`config.mk`:
```
export PLATFORM = ihp-sg13g2
export DESIGN_NAME = digit_scan_flat
export DESIGN_NICKNAME = d
export VERILOG_FILES = /design/src/rtl/digit_scan_if.sv /design/src/rtl/digit_scan.sv /design/src/flat_wrapper.sv
export SDC_FILE = /design/constraint.sdc
export NUM_CORES = 1
export LEC_CHECK = 0
export BUFFER_PORTS_ARGS = -buffer_cell sg13g2_buf_2
export CORE_UTILIZATION = 40
export DETAILED_ROUTE_END_ITERATION = 16
export GPL_TIMING_DRIVEN = 0
export PLACE_DENSITY = 0.67
export SETUP_SLACK_MARGIN = 0.2
export SYNTH_ARGS = -nofsm -noshare
export SYNTH_HDL_FRONTEND = slang
export SYNTH_SLANG_ARGS = --single-unit
```
`constraint.sdc`:
```
create_clock -name clk -period 1.8 [get_ports clk]
set_input_delay 0.18 -clock clk [delete_from_list [all_inputs] [get_ports clk]]
set_output_delay 0.18 -clock clk [all_outputs]
set_load 0.01 [all_outputs]
```
`src/rtl/digit_scan_if.sv`:
```
// Bus between the digit scanner and its driver: load/data/lz_en in, display drive out.
interface digit_scan_if #(
   parameter int NDIG = 8
);
   localparam int IW = $clog2(NDIG);

   logic              load;
   logic [4*NDIG-1:0] data;
   logic              lz_en;
   logic [3:0]        digit;
   logic [NDIG-1:0]   an;
   logic              blank;
   logic [IW-1:0]     sel;
   logic              pend;

   modport master (
      output load, data, lz_en,
      input  digit, an, blank, sel, pend
   );

   modport slave (
      input  load, data, lz_en,
      output digit, an, blank, sel, pend
   );
endinterface

```
`src/rtl/digit_scan.sv`:
```
// Multiplexed seven-segment scanner: one digit per slot, shadowed loads committed
// only at frame boundaries, anti-ghost blanking and optional leading-zero blanking.
module digit_scan #(
   parameter int NDIG      = 8,
   parameter int SCAN_DIV  = 50000,
   parameter int BLANK_CYC = 16
) (
   input logic         clk,
   input logic         rst,
   digit_scan_if.slave bus
);
   localparam int IW = $clog2(NDIG);
   localparam int CW = $clog2(SCAN_DIV);
   localparam int DW = 4 * NDIG;
   localparam logic [CW-1:0] CNT_LAST = CW'(SCAN_DIV - 1);
   localparam logic [IW-1:0] IDX_LAST = IW'(NDIG - 1);

   logic [CW-1:0]   r_cnt;
   logic [IW-1:0]   r_idx;
   logic [DW-1:0]   r_disp;
   logic [DW-1:0]   r_shadow;
   logic            r_pend;
   logic [3:0]      r_digit;
   logic [NDIG-1:0] r_an;
   logic            r_blank;

   logic            w_slot_end;
   logic            w_frame_end;
   logic [CW-1:0]   w_cnt_nxt;
   logic [IW-1:0]   w_idx_nxt;
   logic [DW-1:0]   w_disp_nxt;
   logic [DW-1:0]   w_shadow_nxt;
   logic            w_pend_nxt;
   logic [NDIG-1:0] w_zero_above;
   logic [3:0]      w_digit_nxt;
   logic            w_supp;
   logic            w_lit;
   logic [NDIG-1:0] w_an_nxt;

   // Next-state sequencing; disp only ever moves on the frame boundary.
   always_comb begin
      w_slot_end   = (r_cnt == CNT_LAST);
      w_frame_end  = w_slot_end && (r_idx == IDX_LAST);
      w_cnt_nxt    = w_slot_end ? '0 : r_cnt + CW'(1);
      w_idx_nxt    = r_idx;
      if (w_slot_end)
         w_idx_nxt = (r_idx == IDX_LAST) ? '0 : r_idx + IW'(1);
      w_disp_nxt   = r_disp;
      if (w_frame_end)
         w_disp_nxt = bus.load ? bus.data : r_shadow;
      w_shadow_nxt = bus.load ? bus.data : r_shadow;
      w_pend_nxt   = !w_frame_end && (bus.load || r_pend);
   end

   // Outputs are derived from next-state values so they line up with cnt/idx.
   always_comb begin
      logic w_run;
      w_run        = 1'b1;
      w_zero_above = '0;
      for (int i = NDIG - 1; i >= 0; i--) begin
         w_run           = w_run && (w_disp_nxt[4*i +: 4] == 4'd0);
         w_zero_above[i] = w_run;
      end

      w_digit_nxt = '0;
      w_supp      = 1'b0;
      for (int i = 0; i < NDIG; i++) begin
         if (w_idx_nxt == IW'(i)) begin
            w_digit_nxt = w_disp_nxt[4*i +: 4];
            w_supp      = bus.lz_en && (i != 0) && w_zero_above[i];
         end
      end

      w_lit    = (w_cnt_nxt >= CW'(BLANK_CYC)) && !w_supp;
      w_an_nxt = '1;
      for (int i = 0; i < NDIG; i++) begin
         if (w_lit && (w_idx_nxt == IW'(i)))
            w_an_nxt[i] = 1'b0;
      end
   end

   always_ff @(posedge clk) begin
      if (rst) begin
         r_cnt    <= '0;
         r_idx    <= '0;
         r_disp   <= '0;
         r_shadow <= '0;
         r_pend   <= 1'b0;
         r_digit  <= '0;
         r_an     <= '1;
         r_blank  <= 1'b1;
      end else begin
         r_cnt    <= w_cnt_nxt;
         r_idx    <= w_idx_nxt;
         r_disp   <= w_disp_nxt;
         r_shadow <= w_shadow_nxt;
         r_pend   <= w_pend_nxt;
         r_digit  <= w_digit_nxt;
         r_an     <= w_an_nxt;
         r_blank  <= !w_lit;
      end
   end

   assign bus.digit = r_digit;
   assign bus.an    = r_an;
   assign bus.blank = r_blank;
   assign bus.sel   = r_idx;
   assign bus.pend  = r_pend;
endmodule

```
`src/flat_wrapper.sv`:
```
// flat-port wrapper written by rule: the top's interface ports become plain ports
module digit_scan_flat 
#(
   parameter int NDIG      = 8,
   parameter int SCAN_DIV  = 50000,
   parameter int BLANK_CYC = 16
)
  (clk, rst, bus_load, bus_data, bus_lz_en, bus_digit, bus_an, bus_blank, bus_sel, bus_pend);
  digit_scan_if #(.NDIG(NDIG)) bus_i ();
  input logic clk;
  input logic rst;
  input wire logic [$bits(bus_i.load)-1:0] bus_load;
  input wire logic [$bits(bus_i.data)-1:0] bus_data;
  input wire logic [$bits(bus_i.lz_en)-1:0] bus_lz_en;
  output wire logic [$bits(bus_i.digit)-1:0] bus_digit;
  output wire logic [$bits(bus_i.an)-1:0] bus_an;
  output wire logic [$bits(bus_i.blank)-1:0] bus_blank;
  output wire logic [$bits(bus_i.sel)-1:0] bus_sel;
  output wire logic [$bits(bus_i.pend)-1:0] bus_pend;
  assign bus_i.load = bus_load;
  assign bus_i.data = bus_data;
  assign bus_i.lz_en = bus_lz_en;
  assign bus_digit = bus_i.digit;
  assign bus_an = bus_i.an;
  assign bus_blank = bus_i.blank;
  assign bus_sel = bus_i.sel;
  assign bus_pend = bus_i.pend;
  digit_scan #(.NDIG(NDIG), .SCAN_DIV(SCAN_DIV), .BLANK_CYC(BLANK_CYC)) u_core (.clk(clk), .rst(rst), .bus(bus_i));
endmodule
```
==> metrics.md, run 1 <==
| Metric | Value |
|---|---|
| Syn avg cell area | `16.4 sq um` |
| Initial Util | `0.407` |
| Final setup viols | `5` |
| CTS Buf Count | `17` |
| Antenna viol nets, final | `0` |
| Hold WC Path Type | `in -> reg` |
| Cell row count | `40` |
| Startpoint Class | `flip-flop` |
| H-tree depth | `4` |
| WL/cell | `27.6 um` |
| Die area | `~35000 sq um` |
| Metal3 wire len | `a little under 10000 um` |
| Failing checks | `fanout limit, setup timing` |
| DRC errors left | `0` |
| Sequential share of the synthesized area | `0.506` |
| Vias in the first global route | `4960` |
| Cts hold-fix bufs | `0` |
| Proportion of layout cells with a drive suffix above 1 | `0.238` |
| Layout Cells excl Fill | `between 800 and 900` |
| Drt via density | `6.00` |
| Congestion Overflow GR | `0` |
| Max_slew headroom | `0.835` |
| Crit path capture type | `flip-flop` |
| Uppermost layer routed | `Metal5` |
| Cells after Synth | `573` |
| Sum of negative setup slack | `-186 ps` |
| Maximum clock frequency | `0.536 GHz` |
| Pin count of the biggest net entering global routing | `17` |
| Max-fanout violation count | `1` |
| Slew @ Worst Pin | `roughly 410 ps` |
| CP Cell Sequence | `nand4_1 > buf_4 > buf_8 > buf_1 > nor4_2 > buf_2 > nand4_1 > a221oi_1 > nand4_1 > buf_1 > o21ai_1 > or3_1` |
| Synth cell types | `33` |
| # nets final | `roughly 890` |
| Clk sink count | `97` |
| Dpl cells | `756` |
| Detailed Route WL | `24000 um` |
| PwrDens | `388 nW/um^2` |
| Antenna violations before repair | `0` |
| Dpl ws | `-639 ps` |
| Slowest cell on the critical path | `nand4_1` |
| CP max stage delay | `220 ps` |
| Top Family by Delay on Critical Path | `simple AND/OR/NAND/NOR gates` |
| PnR worst setup slack | `-64.4 ps` |
| Core area | `23100 sq um` |
| Clock root cell | `buf_8` |
| Commonest non-fill, non-tap cell in the layout | `buf_1` |
| Yosys warning count | `1` |
| Final period util | `1.04` |
| Power, Total | `~5200 uW` |
| Period minus WS final | `around 1900 ps` |
| RSZ-0062 raised after global routing | `true` |
| Worst skew pair latency | `300 ps` |
| DR vias | `5208` |
| PortBufs | `50` |
| Clock Path Buffers | `2` |
| Hold WS | `between 100 and 150 ps` |
| First-pass GRT wire length | `34100 um` |
| Static leakage | `0.704 uW` |
| Metal2 Routed Length | `11600 um` |
| Clk_skew | `10.1 ps` |
| P&R area growth vs syn | `42.3%` |
| Metal4 routed WL | `2490 um` |
| CP required | `1990 ps` |
| Routability cong. | `0.550` |
| Top Ports | `53` |
| TritonRoute pass-1 iters | `5` |
| Die Wd | `188 um` |
| Antenna Cells | `0` |
| Slew Limit Fails | `0` |
| Crit Path Class | `reg -> reg` |
| Status | `complete, but fails checks` |
| Initial DRC Count | `around 640` |
| Final hold viol count | `0` |
| Synthesized area | `9390 sq um` |
| Worst Path Max Fanout | `4` |
| Die Ht | `approximately 190 um` |
| Worst path bufs/invs | `5` |
| Most frequent cells in the layout | `105 x buf_1, 97 x tiehi, 94 x dfrbpq_1, 67 x buf_2` |
| DP HPWL | `16300 um` |
| Arr. time, crit path | `2050 ps` |
| Top cell by count, worst path | `nand4_1` |
| TAP cells | `0` |
| Clock slew at reported path FFs | `about 30 ps` |
| CTS tree | `built` |
| Max_cap viols | `0` |
| #FFs+latches synth | `97` |
| GRT Total Usage | `0.0841` |
| Max VDD drop | `roughly 0.015 V` |
==> report_power, final <==
| group | switching [uW] | internal (uW) |
|---|---|---|
| clock network | 663 | 1350 |
| registers | 12.3 | 2940 |
| logic | 124 | 89.9 |
==> final timing paths <==
path / startpoint / endpoint / slack (ps) / cells after the start
setup / recovery: u_core.r_cnt[0] / u_core.bus.an[3] / -60 / 12
hold / removal: bus_data[4] / u_core.r_shadow[4] / 140 / 3
setup reg to reg: u_core.r_cnt[0] / u_core.bus.an[3] / -60 / 12
hold reg to reg: u_core.r_disp[2] / u_core.r_disp[2] / 320 / 2
==> worst min-delay path: cells and delay by family <==
family	cells	cell delay [ps]
buffers and inverters	1	60
AND/OR/NAND/NOR	1	40
AO/OA/AOI/OAI	1	120
==> layer usage <==
layer | vias to the layer above | track usage
Metal3 | 332 | 0.128
Metal5 | - | 0
Metal1 | 2540 | -
Metal4 | 22 | 0.00980
Metal2 | 2314 | 0.209
==> through the flow <==
step	util	area (sq um)
2_1_floorplan	-	10100
3_3_place_gp	0.457	10500
3_5_place_dp	0.468	10800
4_1_cts	0.531	12300
5_1_grt	0.579	13400
6_report	0.579	13400
==> kinds of logic (layout without fill, tap and decap cells) <==
group / count (synthesis) / count (layout) / share of synthesized area
AND/OR/NAND/NOR: 272 / 272 / 0.254
AO/OA/AOI/OAI: 104 / 104 / 0.108
flip-flops: 97 / 97 / 0.506
buffers and inverters: 51 / 250 / 0.0423
multiplexers: 33 / 33 / 0.0659
XOR/XNOR: 15 / 15 / 0.0232
other: 1 / 97 / 0.000773
==> cell usage after synthesis (all sizes together) <==
cell / n / area (sq um)
a21o: 5 / 63.5
a21oi: 66 / 599
a221oi: 7 / 102
a22oi: 6 / 65.1
and2: 32 / 290
and3: 2 / 25.4
and4: 2 / 29.0
buf: 41 / 343
dfrbpq: 97 / 4750
inv: 10 / 54.4
mux2: 32 / 581
mux4: 1 / 38.1
nand2: 71 / 523
nand2b: 11 / 99.8
nand3: 14 / 127
nand4: 17 / 185
nor2: 63 / 457
nor2b: 19 / 172
nor3: 14 / 142
nor4: 19 / 240
o21ai: 20 / 181
or2: 3 / 27.2
or3: 2 / 25.4
or4: 3 / 43.5
tiehi: 1 / 7.26
xnor2: 9 / 131
xor2: 6 / 87.1
==> final cells by class <==
| type | count | area [sq um] |
|---|---|---|
| Timing Repair Buffer | 167 | 1870 |
| Clock buffer | 17 | 749 |
| Inverter | 10 | 54.4 |
| Buffer | 41 | 570 |
| Multi-Input combinational cell | 424 | 4580 |
| Tie cell | 97 | 704 |
| Fill cell | 1204 | 9720 |
| Clock inverter | 15 | 81.6 |
| Sequential cell | 97 | 4760 |
==> registers in the layout, summed over array words and instances, names as in the netlist <==
register          count
u_core.r_disp        32
u_core.r_shadow      32
u_core.r_cnt         16
u_core.bus.an         8
u_core.bus.digit      4
u_core.bus.sel        3
u_core.bus.blank      1
u_core.bus.pend       1
==> timing repair <==
action / in CTS / in global routing
setup endpoints to repair: 53 / 50
resized for setup: 60 / 110
cloned: 0 / 0
pin swaps: 20 / 29
setup buffers: 39 / 41
Power figures use the tool's default switching activity.
==> run 2: changes to the inputs <==
--- a/config.mk
+++ b/config.mk
@@ -5,6 +5,7 @@
 export SDC_FILE = /design/constraint.sdc
 export NUM_CORES = 1
 export LEC_CHECK = 0
+export ABC_AREA = 1
 export BUFFER_PORTS_ARGS = -buffer_cell sg13g2_buf_2
 export CORE_UTILIZATION = 40
 export DETAILED_ROUTE_END_ITERATION = 16
==> run 2 against run 1 <==
The run still ends with fanout limit, setup timing unresolved. Global-route usage decreased by 0.67 points. Register-to-register slack worse by 540 ps. Non-clock buffer count is 13 higher. First-iteration DRC count shrank 60%. Synthesized cell count fell by 6.1%. Design area shrank 6.7%. Combinational power shrank 15%. Die area fell by 6.7%. Critical path type unchanged. Largest cell class unchanged.
==> metrics.md, run 2 <==
| Metric | Value |
|---|---|
| GRT Total Usage | `0.0774 (-0.00673)` |
| Worst Path Max Fanout | `3 (-1)` |
| Clk sink count | `97 (unchanged)` |
| Metal4 routed WL | `833 um (-67%)` |
| Slowest cell on the critical path | `dfrbpq_2` |
| Antenna violations before repair | `0 (unchanged)` |
| Startpoint Class | `flip-flop` |
| Dpl ws | `-1410 ps (-766 ps)` |
| CTS tree | `built` |
| Max_slew headroom | `0.890 (+0.0549)` |
| Worst skew pair latency | `300 ps (about the same)` |
| Slew @ Worst Pin | `276 ps (-138 ps)` |
| DRC errors left | `0 (unchanged)` |
| Initial Util | `0.410 (+0.00326)` |
| Net Sw Frac | `0.156 (+0.00144)` |
| Die area | `33100 sq um (-6.7%)` |
| DR vias | `4369 (-16%)` |
| PortBufs | `52 (+4.0%)` |
| Hold WC Path Type | `in -> reg` |
| Top Registers | `u_core.r_disp (32), u_core.r_shadow (32), u_core.r_cnt (16)` |
| Sequential share of the synthesized area | `0.551 (+0.0449)` |
| Pin count of the biggest net entering global routing | `17 (unchanged)` |
| Fin area | `12500 sq um (-6.7%)` |
| Routability cong. | `0.473 (-14%)` |
| Power, Total | `5180 uW (-0.22%)` |
| Max-fanout violation count | `1 (unchanged)` |
| DP Area | `10000 sq um (-7.3%)` |
| Cells after Synth | `538 (-6.1%)` |
| Clk_skew | `4.86 ps (-5.21 ps)` |
| Syn avg cell area | `16.0 sq um (-2.2%)` |
| Post-synth top cells | `132 x nor2_1, 97 x dfrbpq_1, 41 x inv_1, 40 x nand2_1, 35 x o21ai_1` |
| Net switching power figure | `805 uW (+0.71%)` |
| Clk pwr share | `0.394 (+0.005)` |
| PwrDens | `415 nW/um^2 (+6.9%)` |
| Initial DRC Count | `255 (-60%)` |
| Most common cell in the synthesized netlist | `nor2_1` |
| Most frequent cells in the layout | `121 x buf_1, 97 x tiehi, 96 x nor2_1, 92 x dfrbpq_1, 76 x buf_2` |
| P&R area growth vs syn | `44.5%` |
| Antenna viol nets, final | `0 (unchanged)` |
| Synth cell types | `32 (-3.0%)` |
| Combinational share of power | `0.035 (-0.006)` |
| Congestion Overflow GR | `0 (unchanged)` |
| Final period util | `1.34 (+0.302)` |
| Yosys warning count | `1 (unchanged)` |
| Drt via density | `5.06 (-16%)` |
| Status | `complete, but fails checks` |
| Synth area leader | `dfrbpq_1` |
| H-tree depth | `4 (unchanged)` |
| Vias in the first global route | `4397 (-11%)` |
| Arr. time, crit path | `2570 ps (+520 ps)` |
| Crit path capture type | `flip-flop` |
| Slew Limit Fails | `0 (unchanged)` |
| Worst path bufs/invs | `20 (+15)` |
| WL/cell | `22.0 um (-20%)` |
| Detailed Route WL | `19000 um (-21%)` |
| Top Ports | `53 (unchanged)` |
| Antenna Cells | `0 (unchanged)` |
| Commonest non-fill, non-tap cell in the layout | `buf_1` |
| CP required | `1960 ps (-30 ps)` |
| # nets final | `886 (-0.56%)` |
| DP HPWL | `12600 um (-22%)` |
| Clock root cell | `buf_8` |
| Max_cap viols | `0 (unchanged)` |
| Final setup viols | `34 (+29)` |
| PnR worst setup slack | `-608 ps (-543 ps)` |
| Flop pwr share | `0.571 (about the same)` |
| Maximum clock frequency | `0.415 GHz (-23%)` |
| Crit Path Class | `reg -> reg` |
| CP max stage delay | `200 ps (-20 ps)` |
| Metal2 Routed Length | `10600 um (-8.5%)` |
| Synth top area share | `0.551 (+0.0449)` |
| Die Wd | `182 um (-3.4%)` |
| #FFs+latches synth | `97 (unchanged)` |
| Proportion of layout cells with a drive suffix above 1 | `0.280 (+0.0419)` |
| Final hold viol count | `0 (unchanged)` |
| TAP cells | `0 (unchanged)` |
| Synthesized area | `8620 sq um (-8.2%)` |
| Period minus WS final | `2410 ps (+543 ps)` |
| CTS Buf Count | `17 (unchanged)` |
| Static leakage | `0.625 uW (-11%)` |
| Clock Path Buffers | `2 (unchanged)` |
| Metal3 wire len | `7500 um (-23%)` |
| Synth area leaders | `dfrbpq_1 55%, nor2_1 11%, o21ai_1 3.7%` |
| Internal Power | `4370 uW (-0.39%)` |
| RSZ-0062 raised after global routing | `true` |
| First-pass GRT wire length | `29000 um (-15%)` |
| Core area | `21000 sq um (-8.9%)` |
| Clock slew at reported path FFs | `30 ps (about the same)` |
| Top cell by count, worst path | `buf_1` |
| Max VDD drop | `0.00644 V (-56%)` |
| Main flop type after synthesis | `dfrbpq_1` |
| Top Family by Delay on Critical Path | `buffers and inverters` |
| Die Ht | `182 um (-3.4%)` |
| Failing checks | `fanout limit, setup timing` |
| TritonRoute pass-1 iters | `4 (-1)` |
| Cts hold-fix bufs | `0 (unchanged)` |
| Cell row count | `38 (-5.0%)` |
| Hold WS | `116 ps (-24.9 ps)` |
## run 2: changes by cell type after synthesis, moves of 11 or more
| cell | change |
|---|---|
| a21oi_1 | -40 |
| nand2b_1 | +22 |
| and2_1 | -24 |
| inv_1 | +31 |
| nor2_2 | +11 |
| nor2_1 | +69 |
| o21ai_1 | +15 |
| nand2_1 | -29 |
| nand4_1 | -11 |
| nor4_1 | -13 |
| buf_1 | -19 |
| nor2b_1 | -11 |
| mux2_1 | -32 |
## run 2: per-layer routing
| layer | share of wire | vias up | GRT usage |
|---|---|---|---|
| Metal1 | - | 2334 | - |
| Metal2 | 0.56 | 1901 | 0.209 |
| Metal3 | 0.40 | 134 | 0.111 |
| Metal4 | 0.044 | 0 | 0.00149 |
| Metal5 | 0 | - | 0 |
## run 2: final timing paths
kind / startpoint / endpoint / slack [ps] / depth (start not counted)
max: u_core.r_cnt[0] / u_core.bus.an[2] / -610 / 28
min: bus_data[17] / u_core.r_shadow[17] / 120 / 3
max reg2reg: u_core.r_cnt[0] / u_core.bus.an[2] / -610 / 28
min reg2reg: u_core.r_cnt[0] / u_core.r_cnt[0] / 270 / 1
## run 2: worst reg2reg max path: cells and delay by family, from the launching register on
family	cells	stage delay (ps)
and+or+nand+nor	8	750
buffers and inverters	20	1340
DFF	1	200
## run 2: cell type report
class / count / area (sq um)
timing repair buffer: 197 / 1900
clock inverter: 15 / 81.6
multi-input combinational: 368 / 3550
inverter: 48 / 292
buffer: 24 / 426
tie: 97 / 704
sequential: 97 / 4760
clock buffer: 17 / 749
fill: 1082 / 8560
## run 2: repair_timing
| item | 4_1_cts | 5_1_grt |
|---|---|---|
| endpoints found under the setup margin | 55 | 59 |
| pin swaps | 54 | 32 |
| resized for setup | 105 | 43 |
| setup buffers | 107 | 14 |
## run 2: power groups by stage
stage	clock network (uW)	logic, uW	registers, uW
floorplan	0	104	2980
global placement	0	156	2980
detailed placement	0	169	2980
CTS	2070	175	2950
global route	2160	206	2960
finish	2040	182	2950
## run 2: cell families (layout without fill, tap and decap cells)
logic type	after synthesis	count (layout)	share of synthesized area
and+or+nand+nor	287	287	0.276
DFF	97	97	0.551
AOI/OAI and AO/OA	74	74	0.0850
buffers and inverters	72	301	0.0753
xor gates and xnor gates	7	7	0.0118
other	1	97	0.000842
## run 2: metrics by stage
step / utilization / std cells / TNS, ps
6_report: 0.593 / 863 / -11270
5_1_grt: 0.593 / 863 / -15570
3_5_place_dp: 0.476 / 710 / -36630
2_1_floorplan: - / 634 / -595
4_1_cts: 0.579 / 849 / -5840
3_3_place_gp: 0.468 / 686 / -5100
==> run 3: changes to the inputs <==
--- a/config.mk
+++ b/config.mk
@@ -7,6 +7,7 @@
 export LEC_CHECK = 0
 export ABC_AREA = 1
 export BUFFER_PORTS_ARGS = -buffer_cell sg13g2_buf_2
+export CORE_ASPECT_RATIO = 0.8
 export CORE_UTILIZATION = 40
 export DETAILED_ROUTE_END_ITERATION = 16
 export GPL_TIMING_DRIVEN = 0
==> constraint.sdc (replaced) <==
create_clock -name clk -period 1.8 [get_ports clk]
set_input_delay 0.18 -clock clk [delete_from_list [all_inputs] [get_ports clk]]
set_output_delay 0.18 -clock clk [all_outputs]
set_load 0.1 [all_outputs]
==> run 3 against run 2 <==
The flow still finishes with violations (fanout limit, setup timing). Final cell count is 8.1% lower. Critical path depth is 5 lower. Sequential cell count stayed put. Design area is 5.2% lower. Die area is 0.20% higher. Clock power hardly changed. Fmax is 6.2% higher. Power hardly changed. Setup slack better by 140 ps. Non-clock buffer count is 70 lower. Via count is 10% lower. Combinational power is 3% higher. Critical path type unchanged. Largest cell class unchanged. Highest routed layer unchanged.
==> metrics.md, run 3 (synthesis gave the netlist of run 2 again) <==
| Metric | Value |
|---|---|
| Dpl cells | `710 (unchanged)` |
| Cts hold-fix bufs | `0 (unchanged)` |
| Die area | `33100 sq um (+0.20%)` |
| Net Sw Frac | `0.156 (+0.000213)` |
| Net switching power figure | `807 uW (+0.17%)` |
| DP Area | `10000 sq um (unchanged)` |
| Most frequent cells in the layout | `113 x nor2_1, 97 x tiehi, 94 x dfrbpq_1, 71 x buf_2, 58 x buf_1` |
| Clk pwr share | `0.393 (about the same)` |
| H-tree depth | `4 (unchanged)` |
| Top Registers | `u_core.r_disp (32), u_core.r_shadow (32), u_core.r_cnt (16)` |
| CTS Buf Count | `17 (unchanged)` |
| PnR worst setup slack | `-467 ps (+140 ps)` |
| Cell row count | `34 (-11%)` |
| Initial Util | `0.410 (about the same)` |
| Top Ports | `53 (unchanged)` |
| Drt via density | `4.95 (-2.2%)` |
| Reg2reg end | `u_core.bus.an[7]` |
| Top cell by count, worst path | `buf_16` |
| DP HPWL | `12800 um (+1.3%)` |
| Worst r2r src | `u_core.r_cnt[13]` |
| P&R area growth vs syn | `37.1%` |
| Final setup viols | `28 (-18%)` |
| Power, Total | `5180 uW (about the same)` |
| Footprint of the multi-input gates | `3440 sq um (-3.2%)` |
| # nets final | `816 (-7.9%)` |
| Final hold viol count | `0 (unchanged)` |
| Clk_skew | `9.05 ps (+4.20 ps)` |
| Arr. time, crit path | `2410 ps (-160 ps)` |
| Crit path launch | `u_core.r_cnt[13]` |
| R2r setup slk | `-470 ps (+140 ps)` |
| Period minus WS final | `2270 ps (-140 ps)` |
| CP endpoint | `u_core.bus.an[7]` |
| Vias in the first global route | `4214 (-4.2%)` |
| Worst Path Max Fanout | `8 (+5)` |
| Sum of negative setup slack | `-7270 ps (+4000 ps)` |
| Flop pwr share | `0.571 (about the same)` |
| Max VDD drop | `0.0105 V (+63%)` |
| RSZ-0062 raised after global routing | `true` |
| R2R depth | `23 (-18%)` |
| Worst skew pair latency | `300 ps (about the same)` |
| Slew Limit Fails | `0 (unchanged)` |
| Final period util | `1.26 (-0.0780)` |
| TAP cells | `0 (unchanged)` |
| Slew @ Worst Pin | `355 ps (+79.4 ps)` |
| Max_slew headroom | `0.858 (-0.0317)` |
| Pin count of the biggest net entering global routing | `17 (unchanged)` |
| Antenna violations before repair | `0 (unchanged)` |
| Register Area | `4760 sq um (about the same)` |
| Fin area | `11800 sq um (-5.2%)` |
| Startpoint Class | `flip-flop` |
| Crit Path Class | `reg -> reg` |
| Dpl ws | `-1510 ps (-108 ps)` |
| Antenna viol nets, final | `0 (unchanged)` |
| Internal Power | `4370 uW (about the same)` |
| Initial DRC Count | `201 (-21%)` |
| Combinational share of power | `0.036 (about the same)` |
| Clk sink count | `97 (unchanged)` |
| Layout Cells excl Fill | `793 (-8.1%)` |
| Clock root cell | `buf_8` |
| Proportion of layout cells with a drive suffix above 1 | `0.252 (-0.0282)` |
| CP Cell Sequence | `nor2_1 > nand2_1 > nor2_1 > nand3_1 > nor2_2 > nand3_1 > buf_8 > buf_16 > buf_16 > buf_16 > buf_16 > buf_16 > buf_16 > buf_16 > buf_16 > buf_16 > o21ai_1 > inv_1 > nand4_1 > nor2_2 > nand2_2 > buf_8 > nand3_1` |
| CP required | `1940 ps (-20 ps)` |
| Crit path capture type | `flip-flop` |
| PortBufs | `52 (unchanged)` |
| CTS tree | `built` |
| Max_cap viols | `0 (unchanged)` |
| Worst path bufs/invs | `12 (-40%)` |
| Max-fanout violation count | `1 (unchanged)` |
| GRT Total Usage | `0.0718 (-0.00556)` |
| DR vias | `3928 (-10%)` |
| Core area | `21000 sq um (about the same)` |
| Top Family by Delay on Critical Path | `buffers and inverters` |
| Hold WC Path Type | `in -> reg` |
| Detailed Route WL | `17200 um (-9.5%)` |
| PwrDens | `438 nW/um^2 (+5.5%)` |
| Routability cong. | `0.471 (-0.32%)` |
| Failing checks | `fanout limit, setup timing` |
| Die Wd | `199 um (+9.5%)` |
| Filler cells | `1177 (+8.8%)` |
| Die Ht | `166 um (-8.5%)` |
| TritonRoute pass-1 iters | `5 (+1)` |
| Congestion Overflow GR | `0 (unchanged)` |
| Clock slew at reported path FFs | `30 ps (about the same)` |
| WL/cell | `21.6 um (-1.5%)` |
| Slowest cell on the critical path | `dfrbpq_1` |
| Status | `complete, but fails checks` |
| First-pass GRT wire length | `27200 um (-6.3%)` |
| CP max stage delay | `210 ps (about the same)` |
| Commonest non-fill, non-tap cell in the layout | `nor2_1` |
| Cell count along the critical path | `23 (-18%)` |
| DRC errors left | `0 (unchanged)` |
| Static leakage | `0.644 uW (+3.1%)` |
| Antenna Cells | `0 (unchanged)` |
| Maximum clock frequency | `0.441 GHz (+6.2%)` |
| Clock Path Buffers | `2 (unchanged)` |
==> run 3: cell count changes in the layout (fill, tap and decap cells not counted), sizes merged <==
cell	before	now
buf	238	168
==> run 3: worst min path at each step <==
stage / cells after the start / end / start / slack (ps)
global placement: 1 / u_core.r_cnt[0] / u_core.r_cnt[0] / 250
floorplan: 1 / u_core.r_cnt[0] / u_core.r_cnt[0] / 250
detailed placement: 1 / u_core.r_cnt[0] / u_core.r_cnt[0] / 260
finish: 3 / u_core.r_shadow[21] / bus_data[21] / 120
CTS: 3 / u_core.r_shadow[21] / bus_data[21] / 100
global route: 3 / u_core.r_shadow[21] / bus_data[21] / 100
==> run 3: routing by layer <==
layer   global-route usage  wire length [um]  vias up
Metal4                   0               295        0
Metal5                   0                 0        -
Metal3               0.114              7400       65
Metal2               0.179              9470     1674
Metal1                   -                 -     2189
==> run 3: area by class of cell <==
| class | count | area share |
|---|---|---|
| tie cells | 97 | 0.0596 |
| multi-input cells | 368 | 0.291 |
| flip-flops and latches | 97 | 0.403 |
| inverters | 48 | 0.0238 |
| plain buffers | 24 | 0.0362 |
| repair buffers | 127 | 0.117 |
| clock buffers | 17 | 0.0634 |
| clock inverters | 15 | 0.00691 |
==> run 3: through the flow <==
stage	utilization	hold slack, ps
global route	0.562	97.2
global placement	0.468	253
CTS	0.551	101
floorplan	-	247
detailed placement	0.476	258
finish	0.562	119
==> run 3: power by group through the flow <==
stage	combinational (uW)	clock, uW	sequential [uW]
after floorplan	104	0	2980
after global placement	161	0	2980
after detailed placement	176	0	2980
after CTS	182	2070	2950
after global routing	212	2150	2960
final	187	2040	2950
==> run 3: worst register-to-register path, stage by stage, from the launching register on <==
cell      delay (ps)
dfrbpq_1         210
nor2_1            80
nand2_1           80
nor2_1            70
nand3_1          120
nor2_2           110
nand3_1          120
buf_8            120
buf_16            70
buf_16            70
buf_16            70
buf_16            70
buf_16            70
buf_16            70
buf_16            70
buf_16            80
buf_16            80
o21ai_1          130
inv_1             80
nand4_1           70
nor2_2            40
nand2_2           40
buf_8             80
nand3_1          130
==> run 3: repair_timing <==
action | CTS | global route
setup buffers | 40 | 11
pin swaps | 44 | 31
endpoints found under the hold margin | 0 | 0
endpoints found under the setup margin | 56 | 56
cloned | 0 | 0
gates resized for setup | 73 | 29
